[src/rtl/dff_and_mux.sv]
// Three-stage delay chain on d with a tap mux selecting d, s1, s2 or s3 onto q.
// Define DFF_AND_MUX_OUT_REG_EN to register the mux output (adds one cycle to every tap).
module dff_and_mux #(
    parameter int WIDTH = 8
) (
    input  logic             clk,
    input  logic             rst_n,
    input  logic [WIDTH-1:0] d,
    input  logic [1:0]       sel,
    output logic [WIDTH-1:0] q
);

    logic [WIDTH-1:0] s1_q, s2_q, s3_q;
    logic [WIDTH-1:0] s1_d, s2_d, s3_d;
    logic [WIDTH-1:0] tap;

    // Chain shifts unconditionally; sel never touches the stored taps.
    always_comb begin
        s1_d = d;
        s2_d = s1_q;
        s3_d = s2_q;
    end

    always_ff @(posedge clk or negedge rst_n) begin
        if (!rst_n) begin
            s1_q <= '0;
            s2_q <= '0;
            s3_q <= '0;
        end else begin
            s1_q <= s1_d;
            s2_q <= s2_d;
            s3_q <= s3_d;
        end
    end

    always_comb begin
        tap = d;
        case (sel)
            2'b00:   tap = d;
            2'b01:   tap = s1_q;
            2'b10:   tap = s2_q;
            2'b11:   tap = s3_q;
            default: tap = d;
        endcase
    end

`ifdef DFF_AND_MUX_OUT_REG_EN
    logic [WIDTH-1:0] out_q;

    always_ff @(posedge clk or negedge rst_n) begin
        if (!rst_n) out_q <= '0;
        else        out_q <= tap;
    end

    assign q = out_q;
`else
    assign q = tap;
`endif

endmodule

[config.mk]
export PLATFORM = ihp-sg13g2
export DESIGN_NAME = dff_and_mux
export DESIGN_NICKNAME = d
export VERILOG_FILES = /design/src/rtl/dff_and_mux.sv
export SDC_FILE = /design/constraint.sdc
export NUM_CORES = 1
export LEC_CHECK = 0
export BUFFER_PORTS_ARGS = -buffer_cell sg13g2_buf_2
export CORE_AREA = 20 20 83 86
export DETAILED_ROUTE_END_ITERATION = 8
export DIE_AREA = 0 0 103 106
export GPL_TIMING_DRIVEN = 0
export PLACE_DENSITY = 0.68
export SYNTH_ARGS = -nofsm -noshare
export SYNTH_HDL_FRONTEND = slang
export SYNTH_SLANG_ARGS = --single-unit
[constraint.sdc]
create_clock -name clk -period 0.8 [get_ports clk]
set_input_delay 0.08 -clock clk [delete_from_list [all_inputs] [get_ports clk]]
set_output_delay 0.08 -clock clk [all_outputs]
set_load 0.005 [all_outputs]
# Yosys cells after proc, flatten, opt, wreduce, memory -nomap -nowiden
# Index checks and enable logic that the tools add are counted.
[totals]
regBits = 24
inputBits = 12
[classes]
eq_ne = 3
mux = 1
n_reduce_logical = 1
[ops]
columns = ["operator", "n"]
rows = [
  ["$pmux 8 s4", 1],
  ["$eq 2x2->1 const B", 2],
  ["$eq 2x1->1 const B", 1],
  ["$logic_not 2->1", 1],
]

# Logic depth before layout (Yosys ltp)
# Gate-level depths: netlist of the first run.
[logic_depth]
depth_word = 2
mapped_depth = 2

# Worst setup path before layout of the first run
# No wires, ideal clock.
[synth_timing]
path_type = "in2out"
from = "in sel[0]"
to = "out q[0]"
arrival_ns = 0.359
required_time_ns = 0.720
setup_slack_ns = 0.361
cell_stages = 2
cell_sequence = "buf_16 mux4_1"
[synth_between]
elab_chain_cells = 2
elab_cells_between_ends = 5
cone_classes = "eq/ne: 3; mux: 1; reduce/logical: 1"
[synth_rtl]
columns = ["item", "line_no", "rtl"]
rows = [
  ["start: declaration", "9", "input logic [1:0] sel,"],
  ["$eq 2x2->1 (tied with other cells)", "38", "case (sel)"],
  ["$pmux 8 s4 *", "38", ""],
  ["end: declaration", "10", "output logic [WIDTH-1:0] q"],
]
# Every way passes the cells marked *; elsewhere a longest branch is shown, timed or not.

# Worst setup path after layout of the first run
[layout_timing]
from = "reg s2_q[1]"
to = "out q[1]"
[layout_between]
elab_chain_cells = 1
[layout_rtl]
columns = ["item", "line_no", "rtl"]
rows = [
  ["start: declaration", "13", "logic [WIDTH-1:0] s1_q, s2_q, s3_q;"],
  ["start signal: assignment", "27", "s2_q <= '0;"],
  ["start signal: assignment", "31", "s2_q <= s2_d;"],
  ["$pmux 8 s4", "38", ""],
]
# Every way passes these cells.

==> flow_summary_export.csv, run 1 <==
group,metric,value,unit
outcome,outcome,"finished, final reports clean",
finish,multi_input_area,305,um2
cts,cts_sinks,24,
floorplan,die-area,10900,um2
min_path,hp-class,"flip-flop to flip-flop",
global_routing,grt_max_degree,9,
place,placed_cells,56,
setup_path,crit_fanout,2,
setup_path,crit_type,"flip-flop to primary output",
cts,cts_buffer_depth,2,
timing,maxSlewViolCount,0,
global_routing,gr-total-overflow,0,
timing,rsz0062_at_grt,"true",
synth,synthesis.nets,46,
floorplan,ios,20,
timing,finalSetupViolations,0,
timing,worstMarginPinSlew,0.224,ns
power_and_ir_drop,p_leak,131,nW
floorplan,core_area,3770,um2
synth,syn_inst,34,
floorplan,dieHeight,106,um
global_routing,grt_pass1_wl,3560,um
synth,synth_area,1530,um2
flow_run,maxCapViolCount,0,
cts,cts_setup_buffers,0,
synth,syn_area_per_cell,45.1,um2
cts,htreeDepth,2,
timing,slew_headroom,0.911,
synth,synth-seq-area-share,0.766,
routing,wl,2260,um
timing,hold_violations,0,
finish,finalNonFillerCells,69,
floorplan,nWellTaps,0,
global_routing,grt_pass1_vias,510,
cts,cts_tree,"built",
synth,yosys_register_bits,24,
routing,first_pass_iters,4,
finish,seq_area,1180,um2
cts,postCtsResizedCells,0,
global_routing,antenna_found_initial,0,
routing,drt-initial-drc-count,3,
cts,numCtsBuffers,5,
timing,fin_crit,0.744,ns
timing,drv_fanout,0,
setup_path,start_kind,"flip-flop",
global_routing,grt_usage,0.0333,
setup_path,max_stage_delay,0.20,ns
routing,wl_per_cell,32.8,um
power_and_ir_drop,power_per_cell_area,1140,nW/um2
cts,insertion_delay,0.20,ns
finish,finalInstanceArea,1900,um2
timing,min_period_over_period,0.930,
finish,drive_above_1_share,0.348,
finish,diodes,0,
synth,ys_warn_count,1,
setup_path,path_cells,"mux4_1 > buf_2",
setup_path,arrival,0.66,ns
timing,whs,0.210,ns
finish,num-nets-final,83,
finish,fillCellCount,202,
place,io_buffer_count,17,
setup_path,cp-end-kind,"primary output",
place,dpl-instance-area,1730,um2
setup_path,cp_slowest_cell,"dfrbpq_1",
cts,cts_root_buf,"buf_2",
routing,vias,425,
routing,routed_via_density,6.16,
place,gp_congestion,0.502,
power_and_ir_drop,peakVddDrop,7820,uV
floorplan,rows,16,
cts,clkTransAtPathRegs,0.07,ns
timing,fin_skew,0.00509,ns
floorplan,die_x,103,um
timing,fmax,1340,MHz
place,hpwl,1630,um
floorplan,initial_utilization,0.407,
power_and_ir_drop,fin_total_pwr,2.17,mW
routing,drc,0,
synth,ys_types,4,
setup_path,worst-endpoint-required,0.72,ns
finish,area.growth.synth_to_final,23.9,%
routing,detail-route-antenna-nets,0,
## sequential cells by signal (all words and copies together), names as in the netlist
name,flops
s3_q,8
s1_q,8
s2_q,8
## cell usage in the layout (no fill, tap or decap)
cell,instances
dfrbpq_1,24
buf_16,1
mux4_1,8
dlygate4sd3_1,8
buf_2,23
buf_1,5
## through the flow
stage               setup TNS, ns  setup slack (ns)   util
floorplan                       0             0.361      -
global placement                0             0.240  0.448
detailed placement              0             0.161  0.457
CTS                             0            0.0478  0.504
global route             -0.00188          -0.00188  0.504
finish                          0            0.0564  0.504
## final timing paths
| check | from | slack [ns] | depth (start not counted) | end |
|---|---|---|---|---|
| setup reg to reg | s2_q[1] | 0.48 | 0 | s3_q[1] |
| hold reg to reg | s2_q[7] | 0.21 | 0 | s3_q[7] |
| min in group asynchronous | rst_n | 0.29 | 3 | s2_q[2] |
| setup / recovery | s2_q[1] | 0.06 | 2 | q[1] |
| max in group asynchronous | rst_n | 0.38 | 3 | s2_q[7] |
| hold / removal | s2_q[7] | 0.21 | 0 | s3_q[7] |
## layer usage
| metal | wire (um) | share of wire | GRT usage | vias up |
|---|---|---|---|---|
| Metal1 | - | - | - | 228 |
| Metal2 | 1300 | 0.57 | 0.0864 | 197 |
| Metal3 | 967 | 0.43 | 0.0520 | 0 |
| Metal4 | 0 | 0 | 0 | 0 |
| Metal5 | 0 | 0 | 0 | - |
## report_power, final
part | internal, mW | total, mW | switching [mW]
combinational | 0.110 | 0.165 | 0.0555
sequential | 1.63 | 1.64 | 0.0126
clock | 0.125 | 0.362 | 0.236
## final cells by class
type                    instances  share of cell area
flip-flops and latches         24               0.618
plain buffers                   2              0.0286
clock buffers                   5              0.0239
repair buffers                 30               0.169
multi-input cells               8               0.160
## cell usage after synthesis
cell type   n  area [um2]
dfrbpq_1   24        1180
mux4_1      8         305
buf_2       1        9.07
buf_16      1        45.4
## cells by family (layout without fill, tap and decap cells)
family,count (synthesis),after routing,synth area share
buffers and inverters,2,37,0.0355
flip-flops,24,24,0.766
multiplexers,8,8,0.199
## worst max-delay path, delay by kind of cell, from the launching register on
family                 cells  cell delay [ns]
buffers and inverters      1             0.08
DFF                        1             0.20
muxes                      1             0.19
## repair_timing
action	CTS	global route
endpoints found under the setup margin	0	1
hold buffers	8	0
hold endpoints to repair	8	0
No activity file was read; power rests on OpenSTA's default activity.
==> inputs of run 2 (changes only) <==
--- a/config.mk
+++ b/config.mk
@@ -5,12 +5,14 @@
 export SDC_FILE = /design/constraint.sdc
 export NUM_CORES = 1
 export LEC_CHECK = 0
+export ABC_AREA = 1
 export BUFFER_PORTS_ARGS = -buffer_cell sg13g2_buf_2
 export CORE_AREA = 20 20 83 86
+export CTS_CLUSTER_DIAMETER = 30
 export DETAILED_ROUTE_END_ITERATION = 8
 export DIE_AREA = 0 0 103 106
 export GPL_TIMING_DRIVEN = 0
-export PLACE_DENSITY = 0.68
+export PLACE_DENSITY = 0.76
 export SYNTH_ARGS = -nofsm -noshare
 export SYNTH_HDL_FRONTEND = slang
 export SYNTH_SLANG_ARGS = --single-unit
==> run 2 against run 1 <==
Compared with the run above:
- synthesized cell count rose to 2.8 times the previous value
- clock power about the same
- wire length up 43%
- clock skew grew 0.0050 ns
- global-route usage increased by 1.2 points
- final area increased by 32%
- critical endpoint is now q[3]
- sequential power barely moved
==> flow_summary_export.csv, run 2 <==
group,metric,value,unit
setup_path,rrSetupSlack,0.41,ns
power_and_ir_drop,swShare,0.156,
setup_path,path_cells,"buf_8 > buf_16 > buf_8 > nand2_2 > buf_8 > nor2b_1 > nor2_1 > nand2_1 > buf_2",
finish,fillCellCount,182,
timing,worstMarginPinSlew,0.236,ns
global_routing,antenna_found_initial,0,
setup_path,critical-path-top-delay-family,"buffers and inverters",
timing,slew_headroom,0.906,
place,gp_congestion,0.493,
setup_path,r2r_end,"s2_q[3]",
setup_path,max_stage_delay,0.10,ns
finish,top_regs,"s1_q (8), s2_q (8), s3_q (8)",
finish,drive_above_1_share,0.462,
synth,synth.area.mux_share,0,
synth,synth-main-ff-cell,"dfrbpq_1",
setup_path,crit_fanout,8,
cts,cts_sinks,24,
power_and_ir_drop,power_frac_comb,0.121,
routing,drt-initial-drc-count,25,
global_routing,grt_max_degree,9,
cts,insertion_delay,0.21,ns
synth,ys_types,8,
floorplan,initial_utilization,0.482,
synth,synthSimpleGateAreaFrac,0.273,
routing,wl,3230,um
cts,numCtsBuffers,5,
floorplan,die_x,103,um
synth,synth_comb_area_leader,"simple AND/OR/NAND/NOR gates",
power_and_ir_drop,seq_power_share,0.720,
power_and_ir_drop,power_per_cell_area,913,nW/um2
floorplan,dieHeight,106,um
timing,fmax,1290,MHz
power_and_ir_drop,fin_total_pwr,2.28,mW
routing,wl_metal2,1840,um
setup_path,worst-endpoint-required,0.72,ns
routing,detail-route-antenna-nets,0,
synth,synth_xor_area_frac,0,
timing,setup_slack,0.0270,ns
setup_path,start_kind,"primary input",
global_routing,gr-total-overflow,0,
min_path,hp-class,"primary input to async pin",
floorplan,core_area,3770,um2
synth,ys_warn_count,1,
routing,first_pass_iters,4,
power_and_ir_drop,peakVddDrop,7250,uV
cts,clkTransAtPathRegs,0.06,ns
timing,hold_violations,0,
global_routing,grt_pass1_wl,5180,um
timing,rsz0062_at_grt,"true",
synth,synth_compound_area_frac,0,
flow_run,maxCapViolCount,0,
power_and_ir_drop,internal_power,1.93,mW
place,post-place-ws,-0.179,ns
floorplan,nWellTaps,0,
routing,topRoutingLayerUsed,"Metal4",
finish,num-nets-final,159,
finish,area.growth.synth_to_final,37.6,%
timing,tns,0,ns
synth,synth_area,1820,um2
setup_path,cpMostUsedCell,"buf_8",
setup_path,cp-end-kind,"primary output",
routing,vias,759,
synth,synth_area_leaders,"dfrbpq_1 (65%), nor2b_1 (12%), nor2_1 (6.4%)",
routing,wl_metal3,1350,um
timing,drv_fanout,0,
power_and_ir_drop,p_leak,102,nW
finish,final_common_cell,"buf_2",
global_routing,grt_usage,0.0451,
setup_path,reg2regPathDepth,1,
finish,diodes,0,
power_and_ir_drop,clkPwrFrac,0.159,
floorplan,rows,16,
cts,cts_tree,"built",
synth,synth_top_area_share,0.647,
synth,yosysTopAreaCell,"dfrbpq_1",
routing,wl_metal4,42,um
synth,synthesis.nets,107,
routing,drc,0,
routing,wl_per_cell,22.3,um
setup_path,crit_type,"primary input to primary output",
setup_path,cp_slowest_cell,"buf_8",
global_routing,grt_pass1_vias,809,
outcome,outcome,"finished, final reports clean",
synth,synth_common_cells,"dfrbpq_1 (24), nor2b_1 (24), nor2_1 (16)",
place,hpwl,2250,um
cts,cts_buffer_depth,2,
synth,synth-seq-area-share,0.647,
synth,syn_inst,95,
finish,layout_common_cells,"buf_2 (23), dfrbpq_1 (21), nor2b_2 (15)",
timing,finalSetupViolations,0,
setup_path,arrival,0.69,ns
setup_path,reg2reg_from,"s1_q[3]",
timing,min_period_over_period,0.966,
timing,fin_crit,0.773,ns
routing,routed_via_density,5.23,
power_and_ir_drop,switchingPower,0.357,mW
cts,htreeDepth,2,
timing,fin_skew,0.0101,ns
setup_path,cp_num_buf_inv,5,
synth,yosys_register_bits,24,
floorplan,die-area,10900,um2
floorplan,ios,20,
cts,cts_root_buf,"buf_2",
place,io_buffer_count,19,
timing,maxSlewViolCount,0,
synth,syn_area_per_cell,19.1,um2
## run 2: repair_timing
| item | 4_1_cts | 5_1_grt |
|---|---|---|
| pin swaps | 3 | 13 |
| hold buffers | 8 | 0 |
| hold endpoints to repair | 8 | 0 |
| setup endpoints to repair | 8 | 8 |
| resized for setup | 6 | 39 |
| setup buffers | 7 | 6 |
## run 2: cell families after synthesis
group         after synthesis
simple gates               59
flops                      24
buf+inv                    12
## run 2: worst max path at each step
stage            start    to  slack, ns  depth (start not counted)
2_1_floorplan   sel[1]  q[1]       0.35                          5
3_3_place_gp    sel[1]  q[2]       0.09                          7
3_5_place_dp    sel[1]  q[2]      -0.18                          8
4_1_cts         sel[0]  q[0]       0.01                          9
5_1_grt        s2_q[2]  q[2]      -0.02                          4
6_report        sel[0]  q[3]       0.03                          9
## run 2: power groups by stage
stage          logic (mW)  registers (mW)  clock network (mW)
2_1_floorplan      0.0984            1.66                   0
3_3_place_gp        0.178            1.66                   0
3_5_place_dp        0.188            1.67                   0
4_1_cts             0.232            1.64               0.365
5_1_grt             0.300            1.64               0.415
6_report            0.277            1.64               0.363
## run 2: routing by layer
layer   up-vias  GRT usage
Metal3       12     0.0688
Metal4        0          0
Metal5        -          0
Metal1      406          -
Metal2      341      0.119
## run 2: final cells by class
| cell class | count | area [um2] | share of cell area |
|---|---|---|---|
| Inverter | 10 | 54.4 | 0.0218 |
| Sequential cell | 24 | 1180 | 0.472 |
| Timing Repair Buffer | 46 | 573 | 0.229 |
| Multi-Input combinational cell | 59 | 602 | 0.241 |
| Clock buffer | 5 | 45.4 | 0.0181 |
| Buffer | 1 | 45.4 | 0.0181 |
## run 2: metrics by stage
step / cells / hold WS, ns / utilization / cell area, um2
after floorplan: 95 / 0.112 / - / 1820
after global placement: 114 / 0.177 / 0.527 / 1990
after detailed placement: 120 / 0.178 / 0.539 / 2030
after CTS: 140 / 0.199 / 0.613 / 2310
after global routing: 145 / 0.197 / 0.663 / 2500
final: 145 / 0.202 / 0.663 / 2500
==> inputs of run 3 (changes only) <==
--- a/config.mk
+++ b/config.mk
@@ -13,6 +13,7 @@
 export DIE_AREA = 0 0 103 106
 export GPL_TIMING_DRIVEN = 0
 export PLACE_DENSITY = 0.76
+export REMOVE_ABC_BUFFERS = 1
 export SYNTH_ARGS = -nofsm -noshare
 export SYNTH_HDL_FRONTEND = slang
 export SYNTH_SLANG_ARGS = --single-unit
==> run 3 against run 2 <==
Compared with the run above:
- combinational power fell by 18%
- die area stayed put
- global-route usage down 0.36 points
- critical endpoint is now q[6]
- largest cell class unchanged
==> flow_summary_export.csv, run 3 (same netlist as run 2, synthesis figures left out) <==
group,metric,value,unit
timing,setup_slack,0.0307,ns
floorplan,rows,16,
finish,fillCellCount,197,
flow_run,maxCapViolCount,0,
routing,drc,0,
cts,cts_buffer_depth,2,
timing,worstMarginPinSlew,0.229,ns
timing,slew_headroom,0.909,
setup_path,worst-endpoint-required,0.72,ns
setup_path,crit_type,"primary input to primary output",
routing,wl,3090,um
routing,detail-route-antenna-nets,0,
finish,top_regs,"s1_q (8), s2_q (8), s3_q (8)",
routing,wl_metal4,54,um
floorplan,ios,20,
timing,hold_violations,0,
floorplan,core_area,3770,um2
finish,area.growth.synth_to_final,26.6,%
finish,diodes,0,
finish,multi_input_area,541,um2
timing,fin_skew,0.00447,ns
setup_path,start_kind,"primary input",
power_and_ir_drop,power_per_cell_area,965,nW/um2
global_routing,grt_pass1_wl,4740,um
setup_path,arrival,0.69,ns
routing,drt-initial-drc-count,39,
place,io_buffer_count,19,
setup_path,path_cells,"buf_4 > buf_8 > inv_1 > nand2_2 > buf_4 > nor2b_1 > nor2_1 > nand2_1 > buf_2",
routing,topRoutingLayerUsed,"Metal4",
cts,cts_tree,"built",
floorplan,initial_utilization,0.482,
outcome,outcome,"finished, final reports clean",
setup_path,cpMostUsedCell,"buf_4",
timing,maxSlewViolCount,0,
power_and_ir_drop,peakVddDrop,4210,uV
timing,fmax,1300,MHz
min_path,hp-class,"flip-flop to flip-flop",
routing,wl_metal3,1250,um
timing,finalSetupViolations,0,
place,gp_congestion,0.506,
timing,min_period_over_period,0.962,
finish,seq_area,1180,um2
cts,htreeDepth,2,
floorplan,dieHeight,106,um
cts,clkTransAtPathRegs,0.06,ns
cts,insertion_delay,0.19,ns
finish,num-nets-final,156,
setup_path,cp-end-kind,"primary output",
timing,drv_fanout,0,
place,post-place-ws,-0.0802,ns
routing,wl_metal2,1780,um
global_routing,gr-total-overflow,0,
cts,cts_root_buf,"buf_2",
setup_path,cp_num_buf_inv,5,
power_and_ir_drop,p_leak,108,nW
routing,routed_via_density,5.22,
setup_path,critical-path-top-delay-family,"buffers and inverters",
timing,fin_crit,0.769,ns
place,hpwl,2110,um
global_routing,antenna_found_initial,0,
routing,first_pass_iters,2,
global_routing,grt_max_degree,9,
timing,rsz0062_at_grt,"true",
setup_path,crit_fanout,7,
setup_path,max_stage_delay,0.10,ns
global_routing,grt_pass1_vias,775,
finish,layout_common_cells,"dfrbpq_1 (23), buf_2 (22), nor2b_1 (19)",
global_routing,grt_usage,0.0415,
routing,wl_per_cell,21.8,um
floorplan,nWellTaps,0,
finish,drive_above_1_share,0.310,
place,placed_cells,119,
routing,vias,741,
cts,numCtsBuffers,5,
setup_path,cp_slowest_cell,"buf_4",
cts,cts_sinks,24,
finish,finalNonFillerCells,142,
floorplan,die-area,10900,um2
floorplan,die_x,103,um
finish,final_common_cell,"dfrbpq_1",
## run 3: routing by layer
layer   GRT usage  vias up
Metal1          -      400
Metal2      0.113      333
Metal3     0.0612        8
Metal4          0        0
Metal5          0        -
## run 3: metrics by stage
stage,power (mW),util,hold WS (ns),cell area (um2),TNS [ns]
global placement,1.82,0.503,0.177,1900,0
detailed placement,1.83,0.517,0.177,1950,-0.510
CTS,2.19,0.567,0.214,2140,0
finish,2.22,0.610,0.212,2300,0
floorplan,1.73,-,0.112,1730,0
global route,2.30,0.610,0.221,2300,-0.0684
## run 3: path summary, 6_finish.rpt
check                      slack [ns]  startpoint  cells after the start       to
max                              0.03      sel[1]                      9     q[6]
min in group asynchronous        0.32       rst_n                      3  s2_q[1]
min reg2reg                      0.21     s1_q[4]                      0  s2_q[4]
max reg2reg                      0.42     s2_q[0]                      1  s3_q[0]
max in group asynchronous        0.34       rst_n                      3  s1_q[3]
min                              0.21     s1_q[4]                      0  s2_q[4]
## run 3: power breakdown
group,switching [mW],internal [mW]
registers,0.0119,1.63
logic,0.0969,0.131
clock network,0.226,0.125
total,0.335,1.89
## run 3: final cells by class
type | count | share of cell area
sequential | 24 | 0.511
multi-input combinational | 59 | 0.235
timing repair buffer | 44 | 0.210
inverter | 10 | 0.0236
clock buffer | 5 | 0.0197
## run 3: timing repair
item	in CTS	in global routing
pin swaps	0	8
hold buffers	8	0
setup buffers	0	10
gates resized for setup	4	18
endpoints found under the setup margin	8	8
hold endpoints to repair	8	0
